==> config.mk <==
export PLATFORM = asap7
export DESIGN_NAME = dwrr_input_queues
export DESIGN_NICKNAME = d
export VERILOG_FILES = /design/src/rtl/dwrr_pkg.sv /design/src/rtl/dwrr_fifo.sv /design/src/rtl/dwrr_input_queues.sv
export SDC_FILE = /design/constraint.sdc
export NUM_CORES = 1
export LEC_CHECK = 0
export BUFFER_PORTS_ARGS = -buffer_cell BUFx4_ASAP7_75t_R
export CORE_ASPECT_RATIO = 0.9
export CORE_MARGIN = 1.2
export CORE_UTILIZATION = 55
export CORNER = WC
export CTS_CLUSTER_SIZE = 12
export DETAILED_ROUTE_END_ITERATION = 8
export PLACE_DENSITY = 0.85
export SYNTH_ARGS = -nofsm -noshare
export SYNTH_HDL_FRONTEND = slang
export SYNTH_SLANG_ARGS = --single-unit
==> constraint.sdc <==
# times in ps, capacitances in fF
create_clock -name clk -period 410 [get_ports clk]
set_input_delay 41 -clock clk [delete_from_list [all_inputs] [get_ports clk]]
set_output_delay 41 -clock clk [all_outputs]
set_load 1 [all_outputs]
==> src/rtl/dwrr_pkg.sv <==
// Constants shared by the DWRR arbiter and its input queues, plus small helpers.
// The per-queue drop counters (macro DWRR_QUEUE_DROP_CNT_EN) use sat_inc8.
package dwrr_pkg;

    localparam int NUM_REQS = 4;   // requestor count
    localparam int QWID     = 8;   // arbiter quantum / deficit width
    localparam int PSIZE    = 1;   // packet cost charged per grant
    localparam int DWID     = 8;   // packet data width
    localparam int DEPTH    = 4;   // default entries per input queue

    function automatic logic [7:0] sat_inc8(input logic [7:0] v);
        if (v == 8'hFF) begin
            return v;
        end else begin
            return v + 8'd1;
        end
    endfunction

endpackage

==> src/rtl/dwrr_fifo.sv <==
// Single circular FIFO for one requestor queue. A push to a full queue is
// accepted only when the same cycle pops; otherwise it is rejected and flagged.
module dwrr_fifo
#(
    parameter  int DWID   = 8,
    parameter  int DEPTH  = 4,
    localparam int PTRWID = $clog2(DEPTH)
)
(
    input  logic            clk,
    input  logic            rst,
    input  logic            push,
    input  logic [DWID-1:0] push_data,
    input  logic            pop,
    output logic            nonempty,
    output logic            full,
    output logic [DWID-1:0] rd_data,
    output logic            drop
);

    logic [DWID-1:0]   mem_q [DEPTH];
    logic [PTRWID-1:0] rd_ptr_q, rd_ptr_d;
    logic [PTRWID-1:0] wr_ptr_q, wr_ptr_d;
    logic [PTRWID:0]   count_q, count_d;
    logic              pop_ok_s;
    logic              push_acc_s;

    assign nonempty = (count_q != '0);
    assign full     = (count_q == (PTRWID+1)'(DEPTH));
    assign rd_data  = mem_q[rd_ptr_q];
    assign drop     = push & ~push_acc_s;

    // Next-state pointers and occupancy; pointers wrap naturally (DEPTH is a power of two).
    always_comb begin
        pop_ok_s   = pop & nonempty;
        push_acc_s = push & (~full | pop_ok_s);
        rd_ptr_d   = rd_ptr_q;
        wr_ptr_d   = wr_ptr_q;
        count_d    = count_q;
        if (pop_ok_s) begin
            rd_ptr_d = rd_ptr_q + PTRWID'(1);
        end else begin
            rd_ptr_d = rd_ptr_q;
        end
        if (push_acc_s) begin
            wr_ptr_d = wr_ptr_q + PTRWID'(1);
        end else begin
            wr_ptr_d = wr_ptr_q;
        end
        case ({push_acc_s, pop_ok_s})
            2'b10:   count_d = count_q + (PTRWID+1)'(1);
            2'b01:   count_d = count_q - (PTRWID+1)'(1);
            default: count_d = count_q;
        endcase
    end

    // Pointer and count registers.
    always_ff @(posedge clk) begin
        if (rst) begin
            rd_ptr_q <= '0;
            wr_ptr_q <= '0;
            count_q  <= '0;
        end else begin
            rd_ptr_q <= rd_ptr_d;
            wr_ptr_q <= wr_ptr_d;
            count_q  <= count_d;
        end
    end

    // Storage array; contents need no reset since count gates every read.
    always_ff @(posedge clk) begin
        if (!rst && push_acc_s) begin
            mem_q[wr_ptr_q] <= push_data;
        end
    end

endmodule

==> src/rtl/dwrr_input_queues.sv <==
// Per-requestor input queues feeding a DWRR arbiter, with a registered pop output.
// Optional macro DWRR_QUEUE_DROP_CNT_EN adds 8-bit saturating per-queue drop counters.
module dwrr_input_queues
#(
    parameter  int NUM_REQS = dwrr_pkg::NUM_REQS,
    parameter  int DWID     = dwrr_pkg::DWID,
    parameter  int DEPTH    = dwrr_pkg::DEPTH,
    localparam int PTRWID   = $clog2(DEPTH),
    localparam int CNTWID   = $clog2(NUM_REQS)
)
(
    input  logic                     clk,
    input  logic                     rst,
    input  logic [NUM_REQS-1:0]      push,
    input  logic [NUM_REQS*DWID-1:0] push_data,
    input  logic [NUM_REQS-1:0]      gnt,
    output logic [NUM_REQS-1:0]      reqs,
    output logic [NUM_REQS-1:0]      full,
    output logic                     out_valid,
    output logic [DWID-1:0]          out_data,
    output logic [CNTWID-1:0]        out_id
`ifdef DWRR_QUEUE_DROP_CNT_EN
    ,
    output logic [NUM_REQS*8-1:0]    drop_cnt
`endif
);

    import dwrr_pkg::*;

    logic [DWID-1:0]     rd_data_s [NUM_REQS];
    logic [NUM_REQS-1:0] pop_s;
    logic [NUM_REQS-1:0] drop_s;
    logic                found_s;
    logic [CNTWID-1:0]   sel_id_s;
    logic                out_valid_q, out_valid_d;
    logic [DWID-1:0]     out_data_q, out_data_d;
    logic [CNTWID-1:0]   out_id_q, out_id_d;

    for (genvar g = 0; g < NUM_REQS; g++) begin : g_q
        dwrr_fifo #(
            .DWID  (DWID),
            .DEPTH (DEPTH)
        ) u_fifo (
            .clk       (clk),
            .rst       (rst),
            .push      (push[g]),
            .push_data (push_data[g*DWID +: DWID]),
            .pop       (pop_s[g]),
            .nonempty  (reqs[g]),
            .full      (full[g]),
            .rd_data   (rd_data_s[g]),
            .drop      (drop_s[g])
        );
    end

    // Only the lowest-index grant that hits a non-empty queue pops.
    always_comb begin
        pop_s    = '0;
        found_s  = 1'b0;
        sel_id_s = '0;
        for (int i = 0; i < NUM_REQS; i++) begin
            if (!found_s && gnt[i] && reqs[i]) begin
                pop_s[i] = 1'b1;
                sel_id_s = CNTWID'(i);
                found_s  = 1'b1;
            end else begin
                pop_s[i] = 1'b0;
            end
        end
    end

    // Output next-state: data and id hold when nothing pops.
    always_comb begin
        out_valid_d = found_s;
        out_data_d  = out_data_q;
        out_id_d    = out_id_q;
        if (found_s) begin
            out_data_d = rd_data_s[sel_id_s];
            out_id_d   = sel_id_s;
        end else begin
            out_data_d = out_data_q;
            out_id_d   = out_id_q;
        end
    end

    // Output register.
    always_ff @(posedge clk) begin
        if (rst) begin
            out_valid_q <= 1'b0;
            out_data_q  <= '0;
            out_id_q    <= '0;
        end else begin
            out_valid_q <= out_valid_d;
            out_data_q  <= out_data_d;
            out_id_q    <= out_id_d;
        end
    end

    assign out_valid = out_valid_q;
    assign out_data  = out_data_q;
    assign out_id    = out_id_q;

`ifdef DWRR_QUEUE_DROP_CNT_EN
    logic [7:0] drop_cnt_q [NUM_REQS];
    logic [7:0] drop_cnt_d [NUM_REQS];

    // Saturating per-queue count of rejected pushes.
    always_comb begin
        for (int i = 0; i < NUM_REQS; i++) begin
            if (drop_s[i]) begin
                drop_cnt_d[i] = sat_inc8(drop_cnt_q[i]);
            end else begin
                drop_cnt_d[i] = drop_cnt_q[i];
            end
        end
    end

    // Drop counter registers.
    always_ff @(posedge clk) begin
        for (int i = 0; i < NUM_REQS; i++) begin
            if (rst) begin
                drop_cnt_q[i] <= 8'd0;
            end else begin
                drop_cnt_q[i] <= drop_cnt_d[i];
            end
        end
    end

    for (genvar g = 0; g < NUM_REQS; g++) begin : g_drop
        assign drop_cnt[g*8 +: 8] = drop_cnt_q[g];
    end
`else
    logic unused_drop_s;
    assign unused_drop_s = ^drop_s;
`endif

endmodule

==> impl.org <==
** Status
- The flow ran to the end, but the final reports show violations.
- Violations in the final reports :: setup timing

** Routing
- Wire length on M3 :: 1300 µm
- The pre-antenna-repair detailed-routing pass consisted of 5 iterations.
- Post-route ant nets :: 0
- Total vias in the final route :: 9287
- Routed length on M2 :: 982 µm
- For this run, design rule violations remaining after detail routing come to 0.
- Total detailed-routing wirelength :: 2600 µm
- For this block, the initial DRC count from the detailed router was 223.
- Routed via count divided by cell count :: approximately 7.2
- Summed over all nets, wire length on M4 after detailed routing comes to roughly 270 µm.
- Routed wire per std cell :: 2.02 µm

** Timing
- After layout, the minimum clock period comes to 419 ps.
- Final setup vio count :: 16
- Maximum achievable frequency :: 2380 MHz
- The worst pin sits at a relative slew slack of between 50% and 60%.
- The hold violation count in the final report is 0.
- Final worst clock skew :: 9.32 ps
- The number of pins exceeding their max-slew limit in the final report came to 0.
- Final worst slack :: -9.41 ps
- For the pin with the worst max-slew slack, the measured transition is 139 ps.
- Unrepaired setup endpoints after global routing :: yes
- Dividing the final minimum period by the clock period gives 102%.

** GRT
- Vias in the first global route :: 8273
- GRT Util Overall :: 9.76%
- Grt ovf :: 0
- Maximum number of pins on one net before global-route repair :: 33
- First-pass GRT wire length :: 3970 µm

** Finish
- Filler cells :: 1032
- Post-layout instance area :: 150 µm²
- Ant diodes :: 0
- Commonest non-fill, non-tap cell in the layout :: DFFHQNx1
- Fraction of layout instances using a drive strength above 1 :: 40.7%
- Area added between synthesis and finish :: 19.2%
- Net count of the finished layout :: ~1200
- In the final layout, the multi-input gates occupy 64.4 µm².
- Highest-count cells in the layout ignoring fill and taps :: 171 x DFFHQNx1, 143 x NAND2x1, 128 x INVx1
- Registers take between 50 and 60 µm².

** Clock network
- The clock reaches the later pin of the worst-skew pair after about 130 ps.
- Clock tree from TritonCTS :: done
- Worst-path clk slew :: 27 ps
- The clock drives 175 sinks.
- CTS Root Cell :: BUFx4
- Maximum buffer depth of the clock tree :: 2
- Htree depth :: 4
- The number of clock buffers added by TritonCTS is 17.

** Setup path
- Type of origin of the critical path :: flip-flop
- The critical path starts at g_q[1].u_fifo.count_q[0]$_SDFFE_PP0P_.
- The startpoint identified for the worst register-to-register timing path is g_q[1].u_fifo.count_q[0]$_SDFFE_PP0P_.
- Worst Setup End Kind :: flip-flop
- Critical path type :: flip-flop to flip-flop
- CP arrival :: between 500 and 600 ps
- Of all nets on the critical path, the largest fanout is 4.
- WP data required :: 522 ps

** Yosys
- Counting flops with an async set or reset pin after synthesis yields a share of 0%.
- Predominant post-synthesis flop cell :: DFFHQNx1
- The netlist uses 38 different library cells.
- Synthesized cell area :: 126 µm²
- Simple-gate area share of the yosys netlist :: 25.5%
- Counting flops and latches in the post-synthesis netlist gives about 180.
- Share of synthesized cell area in full adder, half adder and majority cells :: 0%
- By area, the combinational part of the netlist is dominated by simple AND/OR/NAND/NOR gates.
- After Yosys synthesis, XOR and XNOR cells account for 1.02% of the synthesized area.
- Instance count of the mapped netlist :: 1003
- Fraction of the yosys area taken by sequential cells :: 40.5%
- The synthesized netlist devotes 23.8% of its cell area to compound gates.
- The average instance in the mapped netlist occupies 0.126 µm².
- For this run, the number of Yosys warnings is 1.
- Synthesis produced a netlist with a net count of 1045.

** Floorplanning
- The floorplan has 52 rows.
- The die is 18.3 µm wide.
- The die covers 307 µm².
- Die Y :: 16.8 µm
- The initial utilization of the core area, before any placement, comes to 56.5%.
- In this run the standard cell core region covers 223 µm².
- I/O pin count :: 61

** Placed design
- In this run the tool buffered the top-level ports with 60 buffer cells.
- The congestion estimate from routability-driven global placement came to 0.560.
- Worst slack after detailed placement :: -2.44 ps
- Area after DPL :: 135 µm²
- Detailed placement HPWL :: between 1500 and 2000 µm

** Hold path
- The min-delay analysis places its worst path in the category input port to flip-flop.
- Startpoint of the lowest-slack hold path :: push_data[26]

** Power
- Pleak :: 1.87 µW
- Total chip power :: 1550 µW
- In this run the power density over the cells is 10300 nW/µm².
- IR Drop Worst-Case VDD :: 4.95 mV

** Job
- Max_cap viols :: 0
-- path summary, 6_finish.rpt --
| check | endpoint | slack (ps) | cells past startpoint |
|---|---|---|---|
| worst max-delay path | g_q[1].u_fifo.count_q[2]$_SDFFE_PP0P_ | -9 | 7 |
| worst min-delay path | g_q[3].u_fifo.mem_q[0][2]$_DFFE_PP_ | 6 | 4 |
| worst max register to register | g_q[1].u_fifo.count_q[2]$_SDFFE_PP0P_ | -9 | 7 |
| worst min register to register | g_q[3].u_fifo.mem_q[2][2]$_DFFE_PP_ | 81 | 1 |
-- critical path: stages, from the launching register on --
cell and delay, ps:
DFFHQNx1 89, AND3x4 56, BUFx3 31, AOI211x1 47, BUFx2 51, AND4x1 58
OA21x2 40, OA21x2 31
-- timing repair --
action                                  CTS  global route
setup buffers                            17            16
hold endpoints to repair                134             1
hold buffers                             62             1
pin swaps                                 9            31
gates cloned                              0             2
gates resized for setup                  18            18
endpoints found under the setup margin   56            61
-- stage by stage --
step | hold WS, ps | utilization, % | setup TNS (ps) | std cells
6_report | 5.64 | 67.3 | -34.4 | 1284
5_1_grt | -0.333 | 67.3 | -279 | 1284
4_1_cts | 0.883 | 66.2 | -15.5 | 1265
3_5_place_dp | 81.9 | 60.7 | -13.3 | 1154
3_3_place_gp | 80.0 | 60.7 | 0 | 1154
2_1_floorplan | 53.7 | - | -341 | 1003
-- synth_stat cells, types with 2 or more instances --
cell,count,share of area (%)
AOI22x1,4,0.46
DFFHQNx1,175,41
AO22x1,4,0.42
AO211x2,5,0.93
INVx1,130,4.5
AO21x1,62,4.3
NOR3x1,6,0.76
NAND3x1,3,0.38
NAND2x2,2,0.23
AND3x1,48,3.3
OA21x2,84,6.8
XOR2x2,3,0.38
OR4x1,18,1.5
OR2x2,6,0.42
AOI211x1,7,0.97
XNOR2x2,5,0.64
BUFx6f,2,0.23
OAI21x1,6,0.56
AOI21x1,11,1.0
AND4x1,28,2.3
BUFx2,54,3.1
AND2x2,19,1.3
BUFx3,12,0.83
BUFx4f,4,0.37
OR3x1,33,2.3
AO21x2,8,0.65
NAND2x1,152,11
AO31x2,2,0.37
OA211x2,73,6.8
NOR2x1,29,2.0
-- flip-flops by register name, summed over array words and instances (netlist names), named ones only --
name                 count
g_q.u_fifo.wr_ptr_q      8
g_q.u_fifo.mem_q       128
out_data                 8
g_q.u_fifo.count_q      12
g_q.u_fifo.rd_ptr_q      8
out_id                   2
out_valid                1
-- metal layers --
metal / part of all wire (%) / global-route usage, % / vias up
M6: 0 / 0 / 0
M7: 0 / 0 / -
M4: 10 / 2.66 / 59
M2: 38 / 23.5 / 4982
M5: 1.8 / 1.78 / 0
M1: - / - / 3704
M3: 50 / 19.5 / 542
-- final cells by class --
class / instances / area share, %
clock buffers: 21 / 2.80
clock inverters: 11 / 1.04
multi-input cells: 626 / 42.9
flip-flops and latches: 175 / 34.0
repair buffers: 216 / 13.3
inverters: 131 / 3.88
well taps: 104 / 2.02
-- logic make-up (layout without fill, tap and decap cells) --
| logic type | after synthesis | after routing |
|---|---|---|
| AOI/OAI and AO/OA | 270 | 271 |
| xor gates and xnor gates | 8 | 8 |
| buffers and inverters | 203 | 379 |
| DFF | 175 | 175 |
| and+or+nand+nor | 347 | 347 |
-- power by group --
part	switching [µW]	total [µW]	leakage [µW]	internal (µW)
Combinational	221	526	1.23	303
Clock	161	342	0.106	181
Sequential	79.8	682	0.532	602
Total	462	1550	1.87	1090
No activity file was read; power rests on OpenSTA's default activity.
